[config.mk]
export PLATFORM = ihp-sg13g2
export DESIGN_NAME = mem_access_arbiter
export DESIGN_NICKNAME = d
export VERILOG_FILES = /design/src/rtl/mem_access_arbiter.sv
export SDC_FILE = /design/constraint.sdc
export NUM_CORES = 1
export LEC_CHECK = 0
export BUFFER_PORTS_ARGS = -buffer_cell sg13g2_buf_4
export CAP_MARGIN = 20
export CORE_MARGIN = 17
export CORE_UTILIZATION = 50
export CTS_BUF_LIST = sg13g2_buf_4
export DETAILED_ROUTE_END_ITERATION = 10
export GPL_ROUTABILITY_DRIVEN = 1
export PLACE_DENSITY = 0.86
export RECOVER_POWER = 100
export SYNTH_ARGS = -nofsm -noshare
export SYNTH_HDL_FRONTEND = slang
export SYNTH_SLANG_ARGS = --single-unit
[constraint.sdc]
create_clock -name i_clk -period 2.45 [get_ports i_clk]
set_input_delay 0.1225 -clock i_clk [delete_from_list [all_inputs] [get_ports i_clk]]
set_output_delay 0.1225 -clock i_clk [all_outputs]
set_load 0.02 [all_outputs]
[src/rtl/mem_access_arbiter.sv]
// rtl/mem_access_arbiter.sv - shares the memory request port between ICache fill and DCache MSHRs
// Optional build macro: MEM_ACCESS_ARB_ICACHE_PRIORITY_EN (ICache wins ties instead of round-robin).
module mem_access_arbiter #(
  parameter int READ_SERIAL_NUM  = 3,
  parameter int WRITE_SERIAL_NUM = 2,
  parameter int ADDR_W           = 32,
  parameter int DATA_W           = 32,
  localparam int SER_W  = (READ_SERIAL_NUM  > 1) ? $clog2(READ_SERIAL_NUM)  : 1,
  localparam int WSER_W = (WRITE_SERIAL_NUM > 1) ? $clog2(WRITE_SERIAL_NUM) : 1,
  localparam int WCNT_W = $clog2(WRITE_SERIAL_NUM + 1)
) (
  input  logic              i_clk,
  input  logic              i_rst_n,
  input  logic              i_ic_req_valid,
  input  logic [ADDR_W-1:0] i_ic_req_addr,
  output logic              o_ic_ack,
  output logic [SER_W-1:0]  o_ic_ack_serial,
  output logic [WSER_W-1:0] o_ic_ack_wserial,
  input  logic              i_dc_req_valid,
  input  logic              i_dc_req_we,
  input  logic [ADDR_W-1:0] i_dc_req_addr,
  input  logic [DATA_W-1:0] i_dc_req_wdata,
  output logic              o_dc_ack,
  output logic [SER_W-1:0]  o_dc_ack_serial,
  output logic [WSER_W-1:0] o_dc_ack_wserial,
  output logic              o_mem_req_valid,
  output logic              o_mem_req_we,
  output logic [ADDR_W-1:0] o_mem_req_addr,
  output logic [DATA_W-1:0] o_mem_req_wdata,
  output logic [SER_W-1:0]  o_mem_req_serial,
  output logic [WSER_W-1:0] o_mem_req_wserial,
  input  logic              i_mem_req_ready,
  input  logic              i_mem_rd_valid,
  input  logic [SER_W-1:0]  i_mem_rd_serial,
  input  logic [DATA_W-1:0] i_mem_rd_data,
  input  logic              i_mem_wr_resp_valid,
  input  logic [WSER_W-1:0] i_mem_wr_resp_wserial,
  output logic              o_ic_rd_valid,
  output logic [SER_W-1:0]  o_ic_rd_serial,
  output logic [DATA_W-1:0] o_ic_rd_data,
  output logic              o_dc_rd_valid,
  output logic [SER_W-1:0]  o_dc_rd_serial,
  output logic [DATA_W-1:0] o_dc_rd_data,
  output logic              o_dc_wr_resp_valid,
  output logic [WSER_W-1:0] o_dc_wr_resp_wserial,
  output logic              o_protocol_error
);

  logic [READ_SERIAL_NUM-1:0] r_free_vec;
  logic [READ_SERIAL_NUM-1:0] r_owner;
  logic [WCNT_W-1:0]          r_wr_count;
  logic [WSER_W-1:0]          r_wr_ptr;
  logic                       r_err;
  logic                       r_mem_valid;
  logic                       r_mem_we;
  logic [ADDR_W-1:0]          r_mem_addr;
  logic [DATA_W-1:0]          r_mem_wdata;
  logic [SER_W-1:0]           r_mem_serial;
  logic [WSER_W-1:0]          r_mem_wserial;
`ifndef MEM_ACCESS_ARB_ICACHE_PRIORITY_EN
  logic                       r_rr_dc;
`endif

  logic [(2**SER_W)-1:0] w_free_pad;
  logic [(2**SER_W)-1:0] w_owner_pad;
  logic [SER_W-1:0]      w_alloc_idx;
  logic                  w_rd_avail;
  logic                  w_wr_avail;
  logic                  w_oreg_free;
  logic                  w_ic_elig;
  logic                  w_dc_elig;
  logic                  w_grant_ic;
  logic                  w_grant_dc;
  logic                  w_grant_rd;
  logic                  w_grant_wr;
  logic                  w_rd_hit;
  logic                  w_wr_hit;

  // Serial indices beyond READ_SERIAL_NUM read as free, so a stray result flags an error.
  always_comb begin
    w_free_pad  = '1;
    w_owner_pad = '0;
    w_free_pad[READ_SERIAL_NUM-1:0]  = r_free_vec;
    w_owner_pad[READ_SERIAL_NUM-1:0] = r_owner;
  end

  always_comb begin
    w_alloc_idx = '0;
    w_rd_avail  = 1'b0;
    for (int i = READ_SERIAL_NUM - 1; i >= 0; i--) begin
      if (r_free_vec[i]) begin
        w_alloc_idx = SER_W'(i);
        w_rd_avail  = 1'b1;
      end
    end
  end

  assign w_wr_avail  = (r_wr_count < WCNT_W'(WRITE_SERIAL_NUM));
  assign w_oreg_free = !r_mem_valid || i_mem_req_ready;
  assign w_ic_elig   = i_ic_req_valid && w_rd_avail;
  assign w_dc_elig   = i_dc_req_valid && (i_dc_req_we ? w_wr_avail : w_rd_avail);

  always_comb begin
    w_grant_ic = 1'b0;
    w_grant_dc = 1'b0;
    if (i_rst_n && w_oreg_free) begin
`ifdef MEM_ACCESS_ARB_ICACHE_PRIORITY_EN
      if (w_ic_elig)      w_grant_ic = 1'b1;
      else if (w_dc_elig) w_grant_dc = 1'b1;
`else
      if (w_ic_elig && (!r_rr_dc || !w_dc_elig)) w_grant_ic = 1'b1;
      else if (w_dc_elig)                        w_grant_dc = 1'b1;
`endif
    end
  end

  assign w_grant_rd = w_grant_ic || (w_grant_dc && !i_dc_req_we);
  assign w_grant_wr = w_grant_dc && i_dc_req_we;
  assign w_rd_hit   = i_mem_rd_valid && !w_free_pad[i_mem_rd_serial];
  assign w_wr_hit   = i_mem_wr_resp_valid && (r_wr_count != '0);

  assign o_ic_ack         = w_grant_ic;
  assign o_ic_ack_serial  = w_grant_ic ? w_alloc_idx : '0;
  assign o_ic_ack_wserial = '0;
  assign o_dc_ack         = w_grant_dc;
  assign o_dc_ack_serial  = (w_grant_dc && !i_dc_req_we) ? w_alloc_idx : '0;
  assign o_dc_ack_wserial = w_grant_wr ? r_wr_ptr : '0;

  assign o_ic_rd_valid        = w_rd_hit && w_owner_pad[i_mem_rd_serial];
  assign o_ic_rd_serial       = o_ic_rd_valid ? i_mem_rd_serial : '0;
  assign o_ic_rd_data         = o_ic_rd_valid ? i_mem_rd_data : '0;
  assign o_dc_rd_valid        = w_rd_hit && !w_owner_pad[i_mem_rd_serial];
  assign o_dc_rd_serial       = o_dc_rd_valid ? i_mem_rd_serial : '0;
  assign o_dc_rd_data         = o_dc_rd_valid ? i_mem_rd_data : '0;
  assign o_dc_wr_resp_valid   = w_wr_hit;
  assign o_dc_wr_resp_wserial = w_wr_hit ? i_mem_wr_resp_wserial : '0;

  assign o_mem_req_valid   = r_mem_valid;
  assign o_mem_req_we      = r_mem_we;
  assign o_mem_req_addr    = r_mem_addr;
  assign o_mem_req_wdata   = r_mem_wdata;
  assign o_mem_req_serial  = r_mem_serial;
  assign o_mem_req_wserial = r_mem_wserial;
  assign o_protocol_error  = r_err;

  // A serial released this cycle is only visible to allocation from the next cycle.
  always_ff @(posedge i_clk or negedge i_rst_n) begin
    if (!i_rst_n) begin
      r_free_vec <= '1;
      r_owner    <= '0;
    end else begin
      for (int i = 0; i < READ_SERIAL_NUM; i++) begin
        if (w_rd_hit && i_mem_rd_serial == SER_W'(i)) r_free_vec[i] <= 1'b1;
        if (w_grant_rd && w_alloc_idx == SER_W'(i)) begin
          r_free_vec[i] <= 1'b0;
          r_owner[i]    <= w_grant_ic;
        end
      end
    end
  end

  always_ff @(posedge i_clk or negedge i_rst_n) begin
    if (!i_rst_n) begin
      r_wr_count <= '0;
      r_wr_ptr   <= '0;
      r_err      <= 1'b0;
    end else begin
      if (w_grant_wr && !w_wr_hit)      r_wr_count <= r_wr_count + 1'b1;
      else if (!w_grant_wr && w_wr_hit) r_wr_count <= r_wr_count - 1'b1;
      if (w_grant_wr)
        r_wr_ptr <= (r_wr_ptr == WSER_W'(WRITE_SERIAL_NUM - 1)) ? '0 : r_wr_ptr + 1'b1;
      if ((i_mem_rd_valid && !w_rd_hit) || (i_mem_wr_resp_valid && !w_wr_hit))
        r_err <= 1'b1;
    end
  end

`ifndef MEM_ACCESS_ARB_ICACHE_PRIORITY_EN
  always_ff @(posedge i_clk or negedge i_rst_n) begin
    if (!i_rst_n)                      r_rr_dc <= 1'b0;
    else if (w_grant_ic || w_grant_dc) r_rr_dc <= w_grant_ic;
  end
`endif

  always_ff @(posedge i_clk or negedge i_rst_n) begin
    if (!i_rst_n) begin
      r_mem_valid   <= 1'b0;
      r_mem_we      <= 1'b0;
      r_mem_addr    <= '0;
      r_mem_wdata   <= '0;
      r_mem_serial  <= '0;
      r_mem_wserial <= '0;
    end else if (w_grant_ic || w_grant_dc) begin
      r_mem_valid   <= 1'b1;
      r_mem_we      <= w_grant_wr;
      r_mem_addr    <= w_grant_ic ? i_ic_req_addr : i_dc_req_addr;
      r_mem_wdata   <= w_grant_dc ? i_dc_req_wdata : '0;
      r_mem_serial  <= w_grant_rd ? w_alloc_idx : '0;
      r_mem_wserial <= w_grant_wr ? r_wr_ptr : '0;
    end else if (i_mem_req_ready) begin
      r_mem_valid <= 1'b0;
    end
  end

endmodule

==> flow_summary.json, run 1 <==
{
  "detail-route-antenna-nets": 0,
  "synth_comb_area_leader": "simple AND/OR/NAND/NOR gates",
  "hold_slack_ns": 0.0197,
  "yosysWarningCount": 1,
  "tns_ns": 0,
  "grt_antenna_before_repair": 0,
  "htree_num_levels": 4,
  "cts_buffer_depth": 2,
  "p_int_mw": 3.01,
  "fin_ws_ns": 0.412,
  "drv_fanout": 1,
  "seq_area_frac_synth_pct": 44.2,
  "grt_first_pass_wirelength_mm": 39.2,
  "switchingPower_mw": 1.17,
  "fp.coreArea_mm2": 0.0170,
  "hold_depth": 3,
  "io_pins": 289,
  "start_util_pct": 52.1,
  "vias": 5429,
  "dp_worst_setup_slack_ns": 0.764,
  "netlist_top_cells_area": "dfrbpq_1, a21o_1, a22oi_1, and2_1, inv_1",
  "rsz0062_at_grt": "no",
  "dieHeight_um": 167,
  "drc": 0,
  "totalPowerFinal_mw": 4.17,
  "slew_violations": 0,
  "crit_path_max_fanout": 8,
  "cts_tree": "built",
  "synth.net_count": 728,
  "skew_ns": 0.00790,
  "drt-total-wl_mm": 26.3,
  "setup.worst_path.class": "register to output pin",
  "yosys.area.top_type": "dfrbpq_1",
  "nNetsFinal": 1071,
  "rr_startpoint": "r_free_vec[0]$_DFFE_PN1P_",
  "rrSetupSlack_ns": 0.73,
  "first_global_vias": 5455,
  "synth_compound_area_share_pct": 19.9,
  "max_slew_margin_pct": 83.7,
  "dp_cells": 899,
  "post-route-min-period_ns": 2.04,
  "swShare_pct": 28.0,
  "vias_per_cell": 5.84,
  "power_density_mw_per_mm2": 338,
  "arrival_ns": 1.92,
  "crit_path_end_kind": "output pin",
  "synthCells": 589,
  "clk_pin_slew_ns": 0.04,
  "post_route_cells_drive_above_1_share_pct": 16.8,
  "drv_cap": 0,
  "p_leak_nw": 381,
  "syn_avg_cell_area_um2": 15.1,
  "die-area_mm2": 0.0279,
  "synth-xor-area-share_pct": 0.491,
  "fmax_mhz": 491,
  "p_clk_share_pct": 13.0,
  "period_share_pct": 83.2,
  "setup_violations": 0,
  "place_area_mm2": 0.0130,
  "drt_iter0_drc": 326,
  "final_cells": 930,
  "vdd_drop_max_mv": 7.69,
  "synth_area_mm2": 0.00887,
  "grt_max_degree": 17,
  "cp-startpoint": "r_free_vec[0]$_DFFE_PN1P_",
  "dp_hpwl_mm": 22.0,
  "worst_slew_pin_slew_ns": 0.408,
  "ys_types": 29,
  "violations": "fanout limit",
  "ctsResizeCount": 0,
  "ys_ff_latch": 80,
  "synth_top_area_share_pct": 44.2,
  "cts-root-buf": "buf_4",
  "timing.rr.end": "o_mem_req_addr[11]$_DFFE_PN0P_",
  "die_w_um": 167,
  "r2r_cells": 8,
  "port_buffers": 287,
  "synthMuxAreaShare_pct": 0.409,
  "std_cell_rows": 34,
  "cp.required_ns": 2.33,
  "gr-total-overflow": 0,
  "wire_per_inst_um": 28.3,
  "clk_latency_ns": 0.28,
  "antenna_cells": 0,
  "dr.pass1.iters": 4,
  "cts_num_sinks": 80,
  "final_util_pct": 72.6,
  "status": "complete, but fails checks",
  "worst_setup_path_start_kind": "register",
  "area_growth_pct": 39.5,
  "hp-start": "i_ic_req_addr[11]",
  "hold_buffers": 0,
  "synth_simple_gate_area_share_pct": 20.7,
  "p_comb_share_pct": 30.8,
  "worstHoldPathType": "primary input to register",
  "holdPathEnd": "o_mem_req_addr[11]$_DFFE_PN0P_",
  "hold_violations": 0,
  "taps": 0,
  "grt_usage_pct": 12.3,
  "seqPwrFrac_pct": 56.2,
  "cts_buffers": 17,
  "place.gp.congestion": 0.599,
  "postCtsSetupRepairBufs": 0,
  "final_cell_area_mm2": 0.0124
}
==> registers in the layout (all words and copies together), names as in the netlist <==
signal and cells:
o_mem_req_serial 2, o_mem_req_addr 32, r_wr_ptr 1, o_mem_req_we 1
o_protocol_error 1, r_rr_dc 1, r_wr_count 2, o_mem_req_wdata 32
r_owner 3, o_mem_req_wserial 1, o_mem_req_valid 1, r_free_vec 3
==> synthesized netlist by cell type <==
library cell / instances
and3_1: 2
mux2_1: 2
buf_1: 22
and4_1: 35
a221oi_1: 3
nand2_1: 8
xnor2_1: 2
o21ai_1: 8
a22oi_1: 67
nor3_1: 37
nor2b_1: 4
tielo: 1
xor2_1: 1
buf_8: 7
nand2b_1: 6
nor2_1: 2
buf_2: 22
a21oi_1: 2
nor2b_2: 1
and2_1: 77
inv_1: 112
nand3_1: 4
dfrbpq_1: 80
a21o_1: 71
inv_2: 1
nand3b_1: 2
nand4_1: 1
nor4_2: 1
buf_4: 8
==> placed cells by master, fill, tap and decap left out, types with 8 or more instances in the layout <==
cell type | synthesis | layout
inv_1 | 112 | 113
o21ai_1 | 8 | 8
nor3_1 | 37 | 37
buf_4 | 8 | 155
buf_1 | 22 | 231
and2_1 | 77 | 77
dfrbpq_1 | 80 | 80
a21o_1 | 71 | 71
nand2_1 | 8 | 8
and4_1 | 35 | 35
dlygate4sd3_1 | 0 | 14
a22oi_1 | 67 | 67
==> area by class of cell <==
type                       instances  area [um2]
inverter                         113         615
fill                             818        4660
tie                                1        7.26
timing repair buffer             383        3910
multi-input combinational        336        3670
clock buffer                      17         247
sequential                        80        3920
==> power groups by stage <==
| stage | Combinational (mW) | Clock [mW] | Sequential [mW] |
|---|---|---|---|
| 6_report | 1.29 | 0.543 | 2.35 |
| 5_1_grt | 1.39 | 0.606 | 2.37 |
| 4_1_cts | 1.51 | 0.553 | 2.36 |
| 3_5_place_dp | 1.50 | 0 | 2.38 |
| 3_3_place_gp | 1.46 | 0 | 2.37 |
| 2_1_floorplan | 0.656 | 0 | 2.49 |
==> worst max-delay path, stage by stage, from the launching register on <==
cell and delay, ns:
dfrbpq_1 0.26, mux2_1 0.14, a22oi_1 0.10, nor4_1 0.34, buf_1 0.19, buf_1 0.17
buf_1 0.18, and2_1 0.12, buf_1 0.14
==> worst max-delay path by stage <==
stage	end	cells past startpoint	slack, ns
final	o_dc_rd_data[23]	8	0.41
after detailed placement	o_mem_req_addr[8]$_DFFE_PN0P_	8	0.76
after CTS	o_dc_rd_data[28]	8	0.54
after global placement	o_mem_req_addr[12]$_DFFE_PN0P_	8	0.84
after global routing	o_dc_rd_data[28]	8	0.19
after floorplan	r_owner[2]$_DFFE_PN0P_	7	1.33
==> kinds of logic (layout without fill, tap and decap cells) <==
group / after synthesis / count (layout)
other: 1 / 1
AND/OR/NAND/NOR: 180 / 180
buffers and inverters: 172 / 513
flip-flops: 80 / 80
XOR/XNOR: 3 / 3
multiplexers: 2 / 2
AO/OA/AOI/OAI: 151 / 151
==> routing by layer <==
| metal | up-vias | routed length, um | share of wire [%] | track usage, % |
|---|---|---|---|---|
| Metal1 | 2719 | - | - | - |
| Metal2 | 2554 | 14500 | 55 | 32.3 |
| Metal3 | 156 | 10900 | 41 | 18.2 |
| Metal4 | 0 | 875 | 3.3 | 0.406 |
| Metal5 | - | 0 | 0 | 0 |
No activity file was read; power rests on OpenSTA's default activity.
==> run 2, diff against run 1 <==
ABC_AREA = 1   (was not set)
CORE_UTILIZATION = 41   (was 50)
PLACE_DENSITY = 0.79   (was 0.86)
clock period = 1.84 ns   (was 2.45 ns; I/O delays follow)
==> flow_summary.json, run 2 <==
{
  "crit_path_max_fanout": 8,
  "drc": 0,
  "vdd_drop_max_mv": 10.0,
  "seq_area_frac_synth_pct": 52.1,
  "post-route-min-period_ns": 1.69,
  "skew_ns": 0.00659,
  "htree_num_levels": 4,
  "violations": "fanout limit",
  "synth.net_count": 671,
  "synthCells": 532,
  "hold_slack_ns": 0.00946,
  "cp_slowest_cell": "buf_1",
  "gr-total-overflow": 0,
  "power_density_mw_per_mm2": 533,
  "slew_violations": 0,
  "drt-total-wl_mm": 26.9,
  "grt_first_pass_wirelength_mm": 37.6,
  "cts_buffer_depth": 2,
  "final_common_cell": "buf_1",
  "final_cell_mix": "buf_1, buf_4, nand2_1, inv_1, dfrbpq_1",
  "cp_cell_sequence": "nand2_2, nor2b_2, nand2_1, nand3_1, nand2_2, nor2_2, buf_1, buf_1, buf_1, nand2_1, nand3_1",
  "first_global_vias": 5050,
  "std_cell_rows": 35,
  "fillCellCount": 825,
  "wire_per_inst_um": 28.6,
  "rsz0062_at_grt": "no",
  "taps": 0,
  "max_slew_margin_pct": 90.2,
  "clk_pin_slew_ns": 0.04,
  "cp_top_family": "simple AND/OR/NAND/NOR gates",
  "crit_path_end_kind": "register",
  "vias_per_cell": 5.40,
  "cts_num_sinks": 80,
  "final_cell_area_mm2": 0.0122,
  "area_growth_pct": 61.5,
  "place_area_mm2": 0.0117,
  "die-area_mm2": 0.0287,
  "drt-metal2-wl_mm": 13.6,
  "arrival_ns": 1.85,
  "detail-route-antenna-nets": 0,
  "cpPeakStageDelay_ns": 0.25,
  "clk_latency_ns": 0.28,
  "post_route_cells_drive_above_1_share_pct": 18.4,
  "dp_hpwl_mm": 20.0,
  "worst_slew_pin_slew_ns": 0.245,
  "ys_ff_latch": 80,
  "yosys.area.top_type": "dfrbpq_1",
  "drt_iter0_drc": 272,
  "totalPowerFinal_mw": 6.48,
  "tns_ns": 0,
  "dieHeight_um": 169,
  "vias": 5078,
  "drv_fanout": 1,
  "synth_simple_gate_area_share_pct": 29.8,
  "cts_tree": "built",
  "synth_area_mm2": 0.00753,
  "period_share_pct": 92.1,
  "grt_max_degree": 17,
  "synth_most_common_cell": "nand2_1",
  "ys_types": 26,
  "die_w_um": 169,
  "hold_violations": 0,
  "crit_path_frequent_cell": "buf_1",
  "syn_avg_cell_area_um2": 14.1,
  "antenna_cells": 0,
  "grt_usage_pct": 11.8,
  "status": "complete, but fails checks",
  "start_util_pct": 42.2,
  "dr_wl_metal4_mm": 1.11,
  "synthMuxAreaShare_pct": 0,
  "cp.required_ns": 2.00,
  "synthFlopType": "dfrbpq_1",
  "port_buffers": 287,
  "synth_commonest_cells": "nand2_1, inv_1, dfrbpq_1, nor2_1, nand3_1",
  "netlist_top_cells_area": "dfrbpq_1, nand2_1, nand3_1, nor2_1, inv_1",
  "cts-root-buf": "buf_4",
  "synth_compound_area_share_pct": 6.15,
  "drv_cap": 0,
  "grt_antenna_before_repair": 0,
  "worstHoldPathType": "primary input to register",
  "dr_wl_metal3_mm": 12.2,
  "fmax_mhz": 590,
  "yosysWarningCount": 1,
  "path_buf_inv": 3,
  "synth_top_area_share_pct": 52.1,
  "p_leak_nw": 468,
  "worst_setup_path_start_kind": "register",
  "fp.coreArea_mm2": 0.0178,
  "dr.pass1.iters": 4,
  "cts_buffers": 17,
  "place.gp.congestion": 0.595,
  "synth-xor-area-share_pct": 0.193,
  "nNetsFinal": 1082,
  "setup.worst_path.class": "register to register",
  "synth_comb_area_leader": "simple AND/OR/NAND/NOR gates",
  "io_pins": 289,
  "setup_violations": 0
}
-- run 2: path summary, 6_finish.rpt --
kind | from | end | slack (ns) | cells after the start
min in group asynchronous | i_rst_n | o_mem_req_wdata[3]$_DFFE_PN0P_ | 0.52 | 2
max in group asynchronous | i_rst_n | o_mem_req_addr[25]$_DFFE_PN0P_ | 0.36 | 6
min | i_dc_req_addr[8] | o_mem_req_addr[8]$_DFFE_PN0P_ | 0.009 | 3
min reg2reg | r_wr_ptr$_DFFE_PN0P_ | r_wr_ptr$_DFFE_PN0P_ | 0.29 | 1
max | r_free_vec[1]$_DFFE_PN1P_ | o_mem_req_addr[24]$_DFFE_PN0P_ | 0.15 | 11
max reg2reg | r_free_vec[1]$_DFFE_PN1P_ | o_mem_req_addr[24]$_DFFE_PN0P_ | 0.15 | 11
-- run 2: logic make-up after synthesis --
kind of cell           Yosys count
XOR/XNOR                         1
AND/OR/NAND/NOR                282
AO/OA/AOI/OAI                   50
flip-flops                      80
other                            1
buffers and inverters          118
-- run 2: metal layers --
metal / track usage (%) / share of wire, %
Metal2: 29.2 / 51
Metal3: 18.9 / 45
Metal4: 0.159 / 4.1
Metal5: 0 / 0
-- run 2: power breakdown --
| part | total (mW) | switching (mW) | internal (mW) |
|---|---|---|---|
| combinational | 2.17 | 1.36 | 0.807 |
| sequential | 3.59 | 0.267 | 3.32 |
| clock | 0.722 | 0.385 | 0.337 |
-- run 2: through the flow --
step	setup WS [ns]	cells	utilization (%)
floorplan	0.671	532	-
global placement	0.414	848	65.8
detailed placement	0.315	848	65.8
CTS	0.139	917	72.0
global route	0.0117	941	68.1
finish	0.146	941	68.1
-- run 2: final cells by class --
type	count	area [um2]	area share [%]
clock buffer	17	247	2.03
timing repair buffer	420	4760	39.2
inverter	90	506	4.16
multi-input combinational	333	2720	22.3
sequential	80	3920	32.2
tie	1	7.26	0.0597
-- run 2: worst reg2reg max path, stage by stage (launching register included) --
cell      delay [ns]
dfrbpq_1        0.24
nand2_2         0.07
nor2b_2         0.06
nand2_1         0.07
nand3_1         0.06
nand2_2         0.08
nor2_2          0.16
buf_1           0.25
buf_1           0.20
buf_1           0.20
nand2_1         0.11
nand3_1         0.06
-- run 2: timing repair --
action / CTS / global route
endpoints found under the setup margin: 0 / 16
hold endpoints to repair: 49 / 19
setup buffers: 0 / 1
hold buffers: 52 / 23
resized for setup: 0 / 3
==> run 3, diff against run 2 <==
BUFFER_PORTS_ARGS = -buffer_cell sg13g2_buf_2   (was -buffer_cell sg13g2_buf_4)
PLACE_DENSITY = 0.78   (was 0.79)
==> flow_summary.json, run 3 (synthesis gave the netlist of run 2 again) <==
{
  "timing.rr.end": "o_mem_req_addr[16]$_DFFE_PN0P_",
  "wire_per_inst_um": 25.5,
  "place_area_mm2": 0.0101,
  "power_density_mw_per_mm2": 556,
  "setup.worst_path.class": "register to register",
  "post_route_cells_drive_above_1_share_pct": 27.5,
  "r2r_cells": 11,
  "antenna_cells": 0,
  "clk_pin_slew_ns": 0.05,
  "worstHoldPathType": "primary input to register",
  "fmax_mhz": 570,
  "taps": 0,
  "rsz0062_at_grt": "yes",
  "start_util_pct": 42.2,
  "cts_buffers": 17,
  "drc": 0,
  "grt_first_pass_wirelength_mm": 35.3,
  "cts_tree": "built",
  "worst_setup_path_start_kind": "register",
  "grt_max_degree": 17,
  "final_cell_area_mm2": 0.0116,
  "cp-startpoint": "r_free_vec[2]$_DFFE_PN1P_",
  "die_w_um": 169,
  "hold_violations": 0,
  "cts_num_sinks": 80,
  "place.gp.congestion": 0.596,
  "max_slew_margin_pct": 90.8,
  "dr_wl_metal3_mm": 10.7,
  "skew_ns": 0.00724,
  "top_layer": "Metal5",
  "detail-route-antenna-nets": 0,
  "crit_path_end_kind": "register",
  "drv_cap": 0,
  "clk_latency_ns": 0.28,
  "fp.coreArea_mm2": 0.0178,
  "arrival_ns": 1.92,
  "first_global_vias": 4930,
  "grt_usage_pct": 11.0,
  "drt-metal2-wl_mm": 12.3,
  "status": "complete, but fails checks",
  "grt_antenna_before_repair": 0,
  "dp_hpwl_mm": 18.0,
  "slew_violations": 0,
  "io_pins": 289,
  "dr.pass1.iters": 4,
  "htree_num_levels": 4,
  "rr_startpoint": "r_free_vec[2]$_DFFE_PN1P_",
  "dieHeight_um": 169,
  "std_cell_rows": 35,
  "period_share_pct": 95.3,
  "vias": 4842,
  "violations": "fanout limit",
  "gr-total-overflow": 0,
  "crit_path_max_fanout": 7,
  "final_util_pct": 65.0,
  "nNetsFinal": 1082,
  "drt-total-wl_mm": 24.0,
  "cts-root-buf": "buf_4",
  "vdd_drop_max_mv": 16.9,
  "rrSetupSlack_ns": 0.09,
  "tns_ns": 0,
  "drt_iter0_drc": 322,
  "drv_fanout": 1,
  "final_cell_mix": "buf_2, nand2_1, buf_1, inv_1, dlygate4sd3_1",
  "p_leak_nw": 471,
  "worst_slew_pin_slew_ns": 0.231,
  "hold_depth": 3,
  "vias_per_cell": 5.15,
  "setup_violations": 0,
  "hold_slack_ns": 0.0121,
  "cp.required_ns": 2.01,
  "endpoint": "o_mem_req_addr[16]$_DFFE_PN0P_",
  "port_buffers": 287,
  "final_common_cell": "buf_2",
  "cts_buffer_depth": 2,
  "die-area_mm2": 0.0287,
  "area_growth_pct": 54.1,
  "post-route-min-period_ns": 1.75,
  "dr_wl_metal4_um": 944
}
-- run 3: cell count changes in the layout (fill, tap and decap cells not counted), sizes merged --
| cell | delta |
|---|---|
| buf | -5 |
| dlygate4sd3 | +5 |
-- run 3: where the power goes --
part / total (mW) / internal, mW / switching [mW]
combinational: 2.16 / 0.849 / 1.31
sequential: 3.58 / 3.33 / 0.257
clock: 0.702 / 0.336 / 0.366
-- run 3: worst min-delay path by stage --
stage | endpoint | slack, ns | from
floorplan | o_mem_req_valid$_DFFE_PN0P_ | 0.17 | i_mem_req_ready
global placement | o_mem_req_valid$_DFFE_PN0P_ | 0.26 | i_mem_req_ready
detailed placement | o_mem_req_valid$_DFFE_PN0P_ | 0.25 | i_mem_req_ready
CTS | o_mem_req_addr[17]$_DFFE_PN0P_ | 0.0006 | i_dc_req_addr[17]
global route | o_mem_req_addr[1]$_DFFE_PN0P_ | 0.0009 | i_dc_req_addr[1]
finish | o_mem_req_addr[17]$_DFFE_PN0P_ | 0.01 | i_dc_req_addr[17]
-- run 3: per-layer routing --
layer,vias to the layer above,track usage (%)
Metal2,2183,27.3
Metal4,4,0.984
Metal1,2514,-
Metal3,141,17.0
Metal5,-,0
-- run 3: through the flow --
step	power, mW	setup WS [ns]	cells
after floorplan	4.73	0.671	532
after CTS	6.53	0.00336	932
after global placement	5.61	0.386	841
after detailed placement	5.66	0.335	841
after global routing	6.79	-0.0436	941
final	6.45	0.0865	941
-- run 3: area by class of cell --
| cell class | count | area [um2] |
|---|---|---|
| flip-flops and latches | 80 | 3920 |
| fillers | 945 | 6250 |
| repair buffers | 420 | 4190 |
| multi-input cells | 333 | 2720 |
| clock buffers | 17 | 247 |
| inverters | 90 | 512 |
| tie cells | 1 | 7.26 |
-- run 3: worst max-delay path, stage by stage (launching register included) --
cell           delay, ns
dfrbpq_1            0.22
nor2b_2             0.14
nand2_2             0.06
nand3_1             0.05
nand2_2             0.10
nor2_2              0.15
buf_1               0.14
buf_2               0.13
buf_2               0.13
nand2_1             0.08
nand3_1             0.06
dlygate4sd3_1       0.37
-- run 3: timing repair --
| item | CTS | global route |
|---|---|---|
| setup buffers | 0 | 3 |
| hold buffers | 74 | 6 |
| setup endpoints to repair | 0 | 9 |
| hold endpoints to repair | 56 | 5 |
| gates resized for setup | 0 | 11 |
